### src/rtl/mem_arbiter.sv
// Two-port round-robin arbiter and sequencer for the single-port Memory block.
// Each grant runs IDLE -> ACCESS -> RESP; Memory enables are active-low.
module mem_arbiter #(
  parameter int unsigned DATA_WIDTH    = 16,
  parameter int unsigned ADDRESS_WIDTH = 8
) (
  input  logic                     Clk,
  input  logic                     Reset,
  input  logic                     Req0,
  input  logic                     Req1,
  input  logic                     Wr0,
  input  logic                     Wr1,
  input  logic [ADDRESS_WIDTH-1:0] Addr0,
  input  logic [ADDRESS_WIDTH-1:0] Addr1,
  input  logic [DATA_WIDTH-1:0]    WData0,
  input  logic [DATA_WIDTH-1:0]    WData1,
  output logic                     Ack0,
  output logic                     Ack1,
  output logic [DATA_WIDTH-1:0]    RData0,
  output logic [DATA_WIDTH-1:0]    RData1,
  output logic [ADDRESS_WIDTH-1:0] Mem_Address,
  output logic [DATA_WIDTH-1:0]    Mem_DIn,
  output logic                     Mem_Write_EN,
  output logic                     Mem_En,
  input  logic [DATA_WIDTH-1:0]    Mem_DOut,
  output logic                     Busy
);

  localparam int unsigned DW = DATA_WIDTH;
  localparam int unsigned AW = ADDRESS_WIDTH;

  typedef enum logic [1:0] {
    IDLE   = 2'd0,
    ACCESS = 2'd1,
    RESP   = 2'd2
  } state_e;

  state_e          state_q, state_d;
  logic            last_grant_q, last_grant_d;
  logic            gnt_q, gnt_d;
  logic            ack0_q, ack0_d;
  logic            ack1_q, ack1_d;
  logic [DW-1:0]   rdata0_q, rdata0_d;
  logic [DW-1:0]   rdata1_q, rdata1_d;
  logic [AW-1:0]   addr_q, addr_d;
  logic [DW-1:0]   din_q, din_d;
  logic            we_n_q, we_n_d;
  logic            en_n_q, en_n_d;
  logic            busy_q, busy_d;
  logic            sel_c;
  logic            wr_sel_c;

  // Next-state and registered-output logic; memory is enabled only in ACCESS.
  always_comb begin
    state_d      = state_q;
    last_grant_d = last_grant_q;
    gnt_d        = gnt_q;
    ack0_d       = 1'b0;
    ack1_d       = 1'b0;
    rdata0_d     = rdata0_q;
    rdata1_d     = rdata1_q;
    addr_d       = addr_q;
    din_d        = din_q;
    we_n_d       = 1'b1;
    en_n_d       = 1'b1;
    busy_d       = 1'b0;
    sel_c        = 1'b0;
    wr_sel_c     = 1'b0;

    unique case (state_q)
      IDLE: begin
        if (Req0 || Req1) begin
          // On a tie the port that did not win last time is served.
          sel_c        = (Req0 && Req1) ? ~last_grant_q : Req1;
          wr_sel_c     = sel_c ? Wr1 : Wr0;
          gnt_d        = sel_c;
          last_grant_d = sel_c;
          addr_d       = sel_c ? Addr1 : Addr0;
          din_d        = sel_c ? WData1 : WData0;
          we_n_d       = ~wr_sel_c;
          en_n_d       = 1'b0;
          busy_d       = 1'b1;
          state_d      = ACCESS;
        end
      end
      ACCESS: begin
        if (gnt_q) ack1_d = 1'b1;
        else       ack0_d = 1'b1;
        // we_n_q still reflects the direction of the access in flight.
        if (we_n_q) begin
          if (gnt_q) rdata1_d = Mem_DOut;
          else       rdata0_d = Mem_DOut;
        end
        busy_d  = 1'b1;
        state_d = RESP;
      end
      RESP: begin
        state_d = IDLE;
      end
      default: begin
        state_d = IDLE;
      end
    endcase
  end

  always_ff @(posedge Clk or negedge Reset) begin
    if (!Reset) begin
      state_q      <= IDLE;
      last_grant_q <= 1'b1;
      gnt_q        <= 1'b0;
      ack0_q       <= 1'b0;
      ack1_q       <= 1'b0;
      rdata0_q     <= '0;
      rdata1_q     <= '0;
      addr_q       <= '0;
      din_q        <= '0;
      we_n_q       <= 1'b1;
      en_n_q       <= 1'b1;
      busy_q       <= 1'b0;
    end else begin
      state_q      <= state_d;
      last_grant_q <= last_grant_d;
      gnt_q        <= gnt_d;
      ack0_q       <= ack0_d;
      ack1_q       <= ack1_d;
      rdata0_q     <= rdata0_d;
      rdata1_q     <= rdata1_d;
      addr_q       <= addr_d;
      din_q        <= din_d;
      we_n_q       <= we_n_d;
      en_n_q       <= en_n_d;
      busy_q       <= busy_d;
    end
  end

  assign Ack0         = ack0_q;
  assign Ack1         = ack1_q;
  assign RData0       = rdata0_q;
  assign RData1       = rdata1_q;
  assign Mem_Address  = addr_q;
  assign Mem_DIn      = din_q;
  assign Mem_Write_EN = we_n_q;
  assign Mem_En       = en_n_q;
  assign Busy         = busy_q;

endmodule

### config.mk
export PLATFORM = asap7
export DESIGN_NAME = mem_arbiter
export DESIGN_NICKNAME = d
export VERILOG_FILES = /design/src/rtl/mem_arbiter.sv
export SDC_FILE = /design/constraint.sdc
export NUM_CORES = 1
export LEC_CHECK = 0
export ABC_CLOCK_PERIOD_IN_PS = 300
export BUFFER_PORTS_ARGS = -buffer_cell BUFx2_ASAP7_75t_R
export CORE_ASPECT_RATIO = 0.7
export CORE_MARGIN = 1
export CORE_UTILIZATION = 51
export CORNER = TC
export CTS_CLUSTER_DIAMETER = 30
export DETAILED_ROUTE_END_ITERATION = 7
export GPL_TIMING_DRIVEN = 0
export HOLD_SLACK_MARGIN = 10.0
export PLACE_DENSITY = 0.82
export REMOVE_ABC_BUFFERS = 1
export SYNTH_ARGS = -nofsm -noshare
export SYNTH_HDL_FRONTEND = slang
export SYNTH_SLANG_ARGS = --single-unit
### constraint.sdc
# times in ps, capacitances in fF
create_clock -name Clk -period 300 [get_ports Clk]
set_input_delay 45 -clock Clk [delete_from_list [all_inputs] [get_ports Clk]]
set_output_delay 45 -clock Clk [all_outputs]
set_load 2 [all_outputs]
# [Word level (Yosys, flattened, before mapping)]
# Cells that the tools add are included.
[totals] inputBits=70 ff_bits=65 wordCells=39 out_inout_bits=61
[op_classes] muxes=16 eq_ne=2 n_reduce_logical=6 n_bitwise=3
[op_table] op="2-to-1 mux 16 bit" n=1
[op_table] op="2-to-1 mux 1 bit" n=11
[op_table] op="2-to-1 mux 8 bit" n=1
[op_table] op="AND reduction 3 bit" n=2
[op_table] op="case mux 2 bit (2 select lines)" n=1
[op_table] op="NOT 1 bit" n=3
[op_table] op="equality test 2 x 1 -> 1 bit (second input constant)" n=1
[op_table] op="logical NOT 2 bit" n=1
[op_table] op="2-to-1 mux 2 bit" n=1
[op_table] op="inequality test 2 bit (second input constant)" n=1
[op_table] op="case mux 1 bit (2 select lines)" n=1
[op_table] op="AND reduction 2 bit" n=1
[op_table] op="logical AND 1 bit" n=1
[op_table] op="logical OR 1 bit" n=1

# [Logic depth before layout (Yosys ltp)]
# Gate-level depths: netlist of run 1.
[logic_depth] word_depth=6 mapped_depth=6 mapped_depth_nobuf=5

# [Worst setup path before layout of run 1]
# OpenSTA, ideal clock, no wires.
[synth_path] path_type="register to register" from="reg state_q[1]" to="reg rdata1_q[3], in the netlist RData1[3]" t_arrival_ps=200.3 setup_ps=18.8 path_stages_with_launch=6 path_slack_ps=80.9 synth_period_minus_slack_ps=219.1 n_path_buf=1 required_ps=281.2 path_cell_list="DFFASRHQNx1 > INVx1 > OR4x2 > BUFx4f > NAND2x1 > OA21x2"
[synth_via] elab_chain_len=2
[synth_lines] element="start: declaration" line_no="38" rtl="state_e state_q, state_d;"
[synth_lines] element="start signal: assignment" line_no="121" rtl="state_q <= state_d;"
[synth_lines] element="equality test 2 x 1 -> 1 bit" line_no="70" rtl="unique case (state_q)"
[synth_lines] element="AND reduction 3 bit (no source line)"
[synth_lines] element="end signal: assignment" line_no="127" rtl="rdata1_q <= rdata1_d;"
[synth_lines] element="end: declaration" line_no="44" rtl="logic [DW-1:0] rdata1_q, rdata1_d;"
# Every way passes these cells.
# A chain may end at the register's enable or synchronous reset.

# [Final worst setup path of run 1]
[layout_path] from="reg state_q[1]" to="reg rdata1_q[0], in the netlist RData1[0]"
# The elaborated chain is that of the path after synthesis.

==> results of run 1 <==
==> flip-flops by register name, indices dropped and copies added, names as in the netlist <==
register and flops:
Mem_DIn 16, RData0 16, RData1 16, Mem_Address 8, state_q 2, Ack0 1, Ack1 1, Busy 1
Mem_En 1, Mem_Write_EN 1, gnt_q 1, last_grant_q 1
==> routing by layer <==
layer / part of all wire [%] / GRT usage, % / wire [um]
M2: 33 / 18.4 / 321
M3: 47 / 17.5 / 452
M4: 9.9 / 4.08 / 95
M5: 9.7 / 5.41 / 93
M6: 0 / 0 / 0
M7: 0 / 0 / 0
==> synth_stat cells, drive strengths merged <==
master     number
OA21           34
AND2           26
OR2             1
NAND2          35
TIEHI           1
AND3            2
BUF            16
OAI21           3
DFFASRHQN      65
AO21           25
OA22           24
INV            66
OR4             2
==> where the power goes <==
group,switching [uW],internal (uW)
registers,72.3,456
clock network,85.6,109
logic,337,356
==> stage by stage <==
step	std cells	util, %	area [um^2]	setup slack, ps	total power [uW]
global placement	534	67.6	56.8	3.49	1210
finish	574	72.5	61.0	25.4	1420
CTS	568	71.4	60.0	6.23	1420
detailed placement	534	67.6	56.8	2.18	1220
global route	574	72.5	61.0	16.4	1470
floorplan	348	-	45.7	40.8	1010
==> worst register-to-register path: stages, from the launching register on <==
cell	delay, ps
DFFASRHQNx1	71
INVx1	17
OR4x2	95
NAND2x1	48
OA21x2	26
==> final cells by class <==
cell class,count,share of cell area [%]
sequential,65,40.4
multi-input combinational,153,25.3
timing repair buffer,153,19.1
inverter,66,4.80
tie,65,4.66
clock buffer,15,2.94
tap,56,2.68
clock inverter,1,0.120
==> what timing repair did <==
action	4_1_cts	5_1_grt
hold endpoints to repair	33	8
gates cloned	0	1
pin swaps	0	0
gates resized for setup	1	0
hold buffers	18	3
setup endpoints to repair	14	24
==> worst paths after layout <==
kind / start / end / cells after the start
hold / removal: Mem_DOut[3] / RData0[3] / 3
min in group asynchronous: Reset / RData1[11] / 4
hold reg to reg: last_grant_q / last_grant_q / 1
max in group asynchronous: Reset / Mem_En / 5
setup reg to reg: state_q[1] / RData1[0] / 4
setup / recovery: state_q[1] / RData1[0] / 4
==> logic make-up after synthesis <==
logic type	Yosys count	synth area share (%)
AO/OA/AOI/OAI	86	21.3
buffers and inverters	82	10.3
flip-flops	65	55.2
other	1	0.0980
AND/OR/NAND/NOR	66	13.1
==> metrics.md, run 1 <==
| Metric | Value |
|---|---|
| Fin Hold WS | ~23 ps |
| Crit path launch type | flop |
| DP Wirelength | 692 um |
| Die W | 13.2 um |
| Via count | 3,443 |
| Drc violations | 0 |
| Largest net degree at the start of global routing | 66 |
| Hold WC Path Type | in2reg |
| Root buffer cell | BUFx4 |
| Top delay family on crit path | simple AND/OR/NAND/NOR gates |
| Vias in the first global route | 3,328 |
| Core footprint | 84.1 um^2 |
| Layout cell share with drive strength beyond 1 | between 40% and 50% |
| Final setup viols | 0 |
| Reg clk slew, reported paths | 22 ps |
| Pre-antenna DRT Iters | 3 |
| Die area | roughly 130 um^2 |
| Final Routed Wirelength | 962 um |
| Slowest-stage cell, CP | OR4x2 |
| Power per cell area | 23,200 mW/mm^2 |
| Total CTS buffers | 9 |
| Area Growth Syn to Fin | 36.7% |
| Sequential cell area | 24.6 um^2 |
| Yosys warning count | 1 |
| Rows | 28 |
| First DRT Iteration DRCs | 74 |
| FMAX | 3640 MHz |
| Sequential element share of the synthesized area | between 50% and 60% |
| Sink Count | 65 |
| Die height | 9.83 um |
| Crit-path max FO | 32 |
| Status | finished, final reports clean |
| Synth top area share | 55.2% |
| Via/cell ratio | 6.00 |
| GPL Wtd Cong | 0.569 |
| Critical Path End Type | flop |
| Skew-Pair Late Insertion Delay | 60 ps |
| Number of max-cap violations | 0 |
| Commonest cells after routing, fill and taps aside | BUFx2, DFFASRHQNx1, TIEHIx1, INVx1 |
| Tmin final | 275 ps |
| Total number of H-tree levels | 3 |
| Crit-path cells | INVx1 -> OR4x2 -> NAND2x1 -> OA21x2 |
| Post-synthesis register bit count | 65 |
| Synth area leaders | DFFASRHQNx1, OA22x2, OA21x2 |
| Post-Syn Instances | 300 |
| Worst path max stage delay | 95 ps |
| TritonCTS clock tree | done |
| Commonest non-fill, non-tap cell in the layout | BUFx2 |
| Initial core utilization | 53.1% |
| Nets | 583 |
| RSZ-0062 raised after global routing | no |
| Required @ worst endpoint | 343 ps |
| Clock Path Buffers | 2 |
| Area of the multi-input gates | about 15 um^2 |
| I/O Buffers | 130 |
| Worst slew pin tran | between 150 and 200 ps |
| VDD IR-drop max | 11.1 mV |
| P_leak | slightly above 0.04 uW |
| All-layer global routing usage | 9.15% |
| Final hold violations | 0 |
| Setup_tns | 0 ps |
| Post-synthesis cell type count | 17 |
| Relative slew slack | roughly 44% |
| First-pass GRT wire length | 1540 um |
| Dominant cell type by area after synthesis | DFFASRHQNx1 |
| DR WL/cell | 1.68 um |
| Type of the worst setup path | reg2reg |
| Post-route ant nets | 0 |
| Total grt overflow | 0 |
| Final Skew | 2.94 ps |
| Tcrit/Tclk final | 91.5% |
| Postcts setup bufs | 0 |
| WP data arrival | around 320 ps |
| Filler cells | 464 |
| Flop2flop setup slack | 25 ps |
| Max-slew violations | 0 |
| Post-Syn Area | about 45 um^2 |
| I/O pins | between 100 and 150 |
| Avg Cell Area, Syn | 0.149 um^2 |
| ANT cells | 0 |
| Crit path buf inv count | 1 |
Note: power is estimated with default switching activity, not from simulation.
==> inputs of run 2 (changes only) <==
- ABC_CLOCK_PERIOD_IN_PS: 300 -> default
- RECOVER_POWER: default -> 100
- clock period: 300 -> 291 ps (I/O delays scaled with it)
==> run 2 against run 1 <==
  * Sequential cell count unchanged
  * Sequential power up 3%
  * Critical endpoint unchanged
  * Critical path type unchanged
  * Via count increased by 0.81%
  * Largest power group unchanged
  * Non-clock buffer count unchanged
  * Register-to-register slack worse by 12 ps
  * Critical path depth unchanged
  * Setup slack worse by 12 ps
  * Highest routed layer unchanged
==> metrics.md, run 2 (synthesis gave the netlist of run 1 again) <==
| Metric | Value |
|---|---|
| Status | finished, final reports clean |
| Sink Count | 65 (unchanged) |
| Relative slew slack | 43.7% (about the same) |
| WL M2 | 324 um (+0.93%) |
| Critical Path End Type | flop |
| Finished Core Util | 71.9% (-0.59 points) |
| Area Growth Syn to Fin | 35.6% |
| Tmin final | 278 ps (+3.17 ps) |
| First-pass GRT wire length | 1550 um (+1.0%) |
| WP data arrival | 321 ps (+3 ps) |
| Commonest non-fill, non-tap cell in the layout | BUFx2 |
| Hold WC Path Type | in2reg |
| Core footprint | 84.1 um^2 (unchanged) |
| Number of max-cap violations | 0 (unchanged) |
| Reg clk slew, reported paths | 22 ps (about the same) |
| Die height | 9.83 um (unchanged) |
| GPL Wtd Cong | 0.569 (unchanged) |
| DR WL/cell | 1.68 um (+0.42%) |
| Postcts setup bufs | 0 (unchanged) |
| Tcrit/Tclk final | 95.4% (+3.9 points) |
| Area of the multi-input gates | 15.4 um^2 (unchanged) |
| Sequential cell area | 24.6 um^2 (unchanged) |
| Commonest cells after routing, fill and taps aside | BUFx2, DFFASRHQNx1, TIEHIx1, INVx1 |
| Worst slew pin tran | 180 ps (-0.0929 ps) |
| Via/cell ratio | 6.05 (+0.81%) |
| Highest metal used | M5 |
| RSZ-0062 raised after global routing | no |
| Max-slew violations | 0 (unchanged) |
| Skew-Pair Late Insertion Delay | 60 ps (about the same) |
| Final setup viols | 0 (unchanged) |
| I/O pins | 131 (unchanged) |
| Final hold violations | 0 (unchanged) |
| Power per cell area | 24,100 mW/mm^2 (+3.8%) |
| Total grt overflow | 0 (unchanged) |
| All-layer global routing usage | 9.27% (+0.13 points) |
| I/O Buffers | 130 (unchanged) |
| DP Wirelength | 692 um (unchanged) |
| ANT cells | 0 (unchanged) |
| Rows | 28 (unchanged) |
| Type of the worst setup path | reg2reg |
| Required @ worst endpoint | 334 ps (-9 ps) |
| Crit path launch type | flop |
| First DRT Iteration DRCs | 60 (-19%) |
| Dpl cell area | 56.8 um^2 (unchanged) |
| TritonCTS clock tree | done |
| FMAX | 3600 MHz (-1.1%) |
| Crit-path cells | INVx1 -> OR4x2 -> NAND2x1 -> OA21x2 |
| Via count | 3,471 (+0.81%) |
| M4 routed WL | 93 um (-2.1%) |
| Root buffer cell | BUFx4 |
| Vias in the first global route | 3,344 (+0.48%) |
| Clock Path Buffers | 2 (unchanged) |
| P_leak | 0.0393 uW (-2.2%) |
| DR WL M3 | 453 um (+0.22%) |
| Die W | 13.2 um (unchanged) |
| Total number of H-tree levels | 3 (unchanged) |
| Nets | 583 (unchanged) |
| Initial core utilization | 53.1% (unchanged) |
| Total power draw | 1460 uW (+3.0%) |
| Setup_tns | 0 ps (unchanged) |
| Fin area | 60.5 um^2 (-0.81%) |
| Pre-antenna DRT Iters | 3 (unchanged) |
| Filler cells | 465 (+0.22%) |
| VDD IR-drop max | 11.4 mV (+3.1%) |
| Worst path max stage delay | 95 ps (about the same) |
| Largest net degree at the start of global routing | 66 (unchanged) |
| Slowest-stage cell, CP | OR4x2 |
| Die area | 130 um^2 (unchanged) |
| Crit-path max FO | 32 (unchanged) |
| Layout cell share with drive strength beyond 1 | 49.8% (unchanged) |
| Final Skew | 3.09 ps (+0.144 ps) |
| Drc violations | 0 (unchanged) |
| Total CTS buffers | 9 (unchanged) |
| Final Routed Wirelength | 966 um (+0.42%) |
| Post-route ant nets | 0 (unchanged) |
==> run 2: what timing repair did <==
item | CTS | global route
endpoints found under the hold margin | 33 | 8
gates resized for setup | 1 | 0
hold buffers | 18 | 3
endpoints found under the setup margin | 24 | 0
==> run 2: critical path: cells and delay by family, from the launching register on <==
family | cells | cell delay [ps]
AOI/OAI and AO/OA | 1 | 26
and+or+nand+nor | 2 | 127
buffers and inverters | 1 | 17
DFF | 1 | 71
==> run 2: per-layer routing <==
metal | vias up | GRT usage [%]
M7 | - | 0
M6 | 0 | 0
M5 | 0 | 5.41
M4 | 105 | 4.08
M3 | 247 | 17.7
M2 | 1820 | 18.9
M1 | 1299 | -
==> run 2: where the power goes <==
part / internal, uW / switching [uW] / total [uW]
clock: 112 / 88.1 / 200
combinational: 365 / 348 / 713
sequential: 470 / 74.6 / 544
total: 947 / 511 / 1460
==> run 2: per-stage QoR <==
step / hold slack, ps / cells / setup WS (ps)
global route: 18.5 / 574 / 7.44
CTS: 20.0 / 569 / 21.4
global placement: 63.3 / 534 / -5.51
detailed placement: 63.6 / 534 / -6.82
finish: 21.4 / 574 / 13.3
floorplan: 17.0 / 348 / 31.8
==> run 2: area by class of cell <==
| cell class | instances | area share, % |
|---|---|---|
| clock buffers | 15 | 2.96 |
| clock inverters | 1 | 0.120 |
| inverters | 66 | 4.84 |
| multi-input cells | 153 | 25.5 |
| flip-flops and latches | 65 | 40.7 |
| well taps | 56 | 2.70 |
| tie cells | 65 | 4.70 |
| repair buffers | 153 | 18.4 |
==> run 2: path summary, 6_finish.rpt <==
kind	from	to	slack [ps]	cells after the start
max in group asynchronous	Reset	Mem_En	76	5
worst min-delay path	Mem_DOut[8]	RData0[8]	21	3
worst min register to register	last_grant_q	last_grant_q	63	1
worst max register to register	state_q[1]	RData1[0]	13	4
min in group asynchronous	Reset	RData1[5]	27	4
worst max-delay path	state_q[1]	RData1[0]	13	4
==> inputs of run 3 (changes only) <==
- CELL_PAD_IN_SITES_DETAIL_PLACEMENT: default -> 1
- CELL_PAD_IN_SITES_GLOBAL_PLACEMENT: default -> 2
- CORE_UTILIZATION: 51 -> 32
- PLACE_DENSITY: 0.82 -> default
- PLACE_DENSITY_LB_ADDON: default -> 0.1
==> run 3 against run 2 <==
  * Sequential power about the same
  * Hold slack got worse by 2.0 ps
  * Clock power is 9.5% higher
  * Non-clock buffer count stayed put
  * First-iteration DRC count shrank 13%
==> metrics.md, run 3 (synthesis gave the netlist of run 1 again) <==
| Metric | Value |
|---|---|
| Max-slew violations | 0 (unchanged) |
| Area of the multi-input gates | 15.4 um^2 (unchanged) |
| Finished Core Util | 44.8% (-27 points) |
| Worst slew pin tran | 194 ps (+13.8 ps) |
| Final hold violations | 0 (unchanged) |
| I/O pins | 131 (unchanged) |
| Clock Path Buffers | 2 (unchanged) |
| Switching part of the total | 34.7% (-0.34 points) |
| DR WL M3 | 475 um (+4.9%) |
| Commonest cells after routing, fill and taps aside | BUFx2, DFFASRHQNx1, TIEHIx1, INVx1 |
| WL M2 | 404 um (+25%) |
| Relative slew slack | 39.4% (-4.3 points) |
| Layout cell share with drive strength beyond 1 | 49.7% (-0.097 points) |
| Via/cell ratio | 5.77 (-4.5%) |
| Drc violations | 0 (unchanged) |
| Top delay family on crit path | simple AND/OR/NAND/NOR gates |
| Worst reg2reg endpoint | RData0[4] |
| Skew-Pair Late Insertion Delay | 61 ps (about the same) |
| Rows | 36 (+29%) |
| Final Skew | 3.55 ps (+0.462 ps) |
| Filler cells | 939 (+100%) |
| VDD IR-drop max | 4.05 mV (-65%) |
| Flop2flop setup slack | 17 ps (+4 ps) |
| Status | finished, final reports clean |
| Final setup viols | 0 (unchanged) |
| Die area | 191 um^2 (+48%) |
| All-layer global routing usage | 6.86% (-2.4 points) |
| Commonest non-fill, non-tap cell in the layout | BUFx2 |
| Fin Hold WS | 19.5 ps (-1.95 ps) |
| FMAX | 3650 MHz (+1.3%) |
| Die W | 16.1 um (+22%) |
| Power per cell area | 24,100 mW/mm^2 (+0.13%) |
| P_leak | 0.0396 uW (+0.76%) |
| Internal | 962 uW (+1.6%) |
| Critical Path End Type | flop |
| Post-route ant nets | 0 (unchanged) |
| Number of max-cap violations | 0 (unchanged) |
| Final Routed Wirelength | 1070 um (+11%) |
| Hold WC Path Type | in2async |
| Largest net degree at the start of global routing | 66 (unchanged) |
| R2R cell count | 4 (unchanged) |
| WP depth | 4 (unchanged) |
| Root buffer cell | BUFx4 |
| RSZ-0062 raised after global routing | no |
| Core footprint | 136 um^2 (+62%) |
| DP Wirelength | 723 um (+4.5%) |
| Type of the worst setup path | reg2reg |
| Tcrit/Tclk final | 94.2% (-1.3 points) |
| Slowest-stage cell, CP | OR4x2 |
| Reg clk slew, reported paths | 21 ps (about the same) |
| Crit-path max FO | 32 (unchanged) |
| Required @ worst endpoint | 335 ps (about the same) |
| First-pass GRT wire length | 1660 um (+6.8%) |
| Total grt overflow | 0 (unchanged) |
| Crit path buf inv count | 1 (unchanged) |
| Reg-to-Reg Start | gnt_q |
| Total CTS buffers | 9 (unchanged) |
| Net Switching | 511 uW (+0.11%) |
| Via count | 3,400 (-2.0%) |
| Crit path launch type | flop |
| Sink Count | 65 (unchanged) |
| DR WL/cell | 1.82 um (+7.9%) |
| Pre-antenna DRT Iters | 4 (+1) |
| M4 routed WL | 100 um (+7.5%) |
| Total number of H-tree levels | 3 (unchanged) |
| GPL Wtd Cong | 0.526 (-7.6%) |
| Vias in the first global route | 3,555 (+6.3%) |
| Clock share of power | 14.8% (+1.1 points) |
| Sequential Power Share | 36.9% (-0.4 points) |
| WP data arrival | 318 ps (-3 ps) |
| Combinational share of power | 48.3% (-0.6 points) |
| Die height | 11.9 um (+21%) |
| I/O Buffers | 130 (unchanged) |
| ANT cells | 0 (unchanged) |
| First DRT Iteration DRCs | 52 (-13%) |
| Crit-path cells | INVx1 -> OR4x2 -> NAND2x1 -> OA21x2 |
| Tmin final | 274 ps (-3.64 ps) |
| Area Growth Syn to Fin | 36.9% |
| Worst path max stage delay | 99 ps (+4 ps) |
| TritonCTS clock tree | done |
| Initial core utilization | 32.7% (-20 points) |
| Sequential cell area | 24.6 um^2 (unchanged) |
| Nets | 583 (unchanged) |
==> run 3: cell count changes in the layout (fill, tap and decap cells not counted), sizes merged <==
cell,delta
INV,-1
==> run 3: per-stage QoR <==
| stage | TNS [ps] | instance area [um^2] | std cells | setup WS [ps] | total power, uW |
|---|---|---|---|---|---|
| finish | 0 | 61.1 | 589 | 16.9 | 1470 |
| global route | 0 | 61.1 | 589 | 3.33 | 1540 |
| CTS | 0 | 60.7 | 584 | 18.9 | 1490 |
| detailed placement | -363 | 57.3 | 550 | -16.8 | 1260 |
| global placement | -307 | 57.3 | 550 | -13.7 | 1260 |
| floorplan | 0 | 45.7 | 348 | 31.8 | 1040 |
==> run 3: timing repair <==
action / in CTS / in global routing
hold buffers: 18 / 3
setup buffers: 0 / 0
hold endpoints to repair: 33 / 20
gates resized for setup: 1 / 0
setup endpoints to repair: 24 / 0
==> run 3: layer usage <==
metal,track usage (%),share of wire [%],vias to the layer above
M1,-,-,1298
M2,14.1,38,1803
M3,12.8,44,201
M4,3.66,9.3,98
M5,3.38,8.4,0
M6,0,0,0
M7,0,0,-
==> run 3: layout make-up <==
class | count | area share (%)
repair buffers | 153 | 18.3
tie cells | 65 | 4.65
well taps | 72 | 3.44
clock buffers | 15 | 3.25
inverters | 66 | 4.80
multi-input cells | 153 | 25.3
flip-flops and latches | 65 | 40.3
==> run 3: worst max path at each step <==
stage	startpoint	endpoint	slack [ps]
global route	state_q[1]	RData1[7]	3
detailed placement	state_q[1]	Mem_DIn[5]	-17
global placement	state_q[1]	Mem_DIn[5]	-14
CTS	state_q[1]	RData1[7]	19
finish	gnt_q	RData0[4]	17
floorplan	state_q[1]	Mem_Address[0]	32
==> run 3: tightest hold or removal path, cell delays in order <==
cell and delay (ps):
BUFx2 13, BUFx2 16, BUFx2 40
==> run 3: power groups by stage <==
| stage | logic [uW] | clock network (uW) | registers [uW] |
|---|---|---|---|
| 6_report | 712 | 219 | 543 |
| 5_1_grt | 753 | 230 | 552 |
| 4_1_cts | 721 | 223 | 545 |
| 3_5_place_dp | 709 | 0 | 552 |
| 3_3_place_gp | 705 | 0 | 551 |
| 2_1_floorplan | 499 | 0 | 542 |
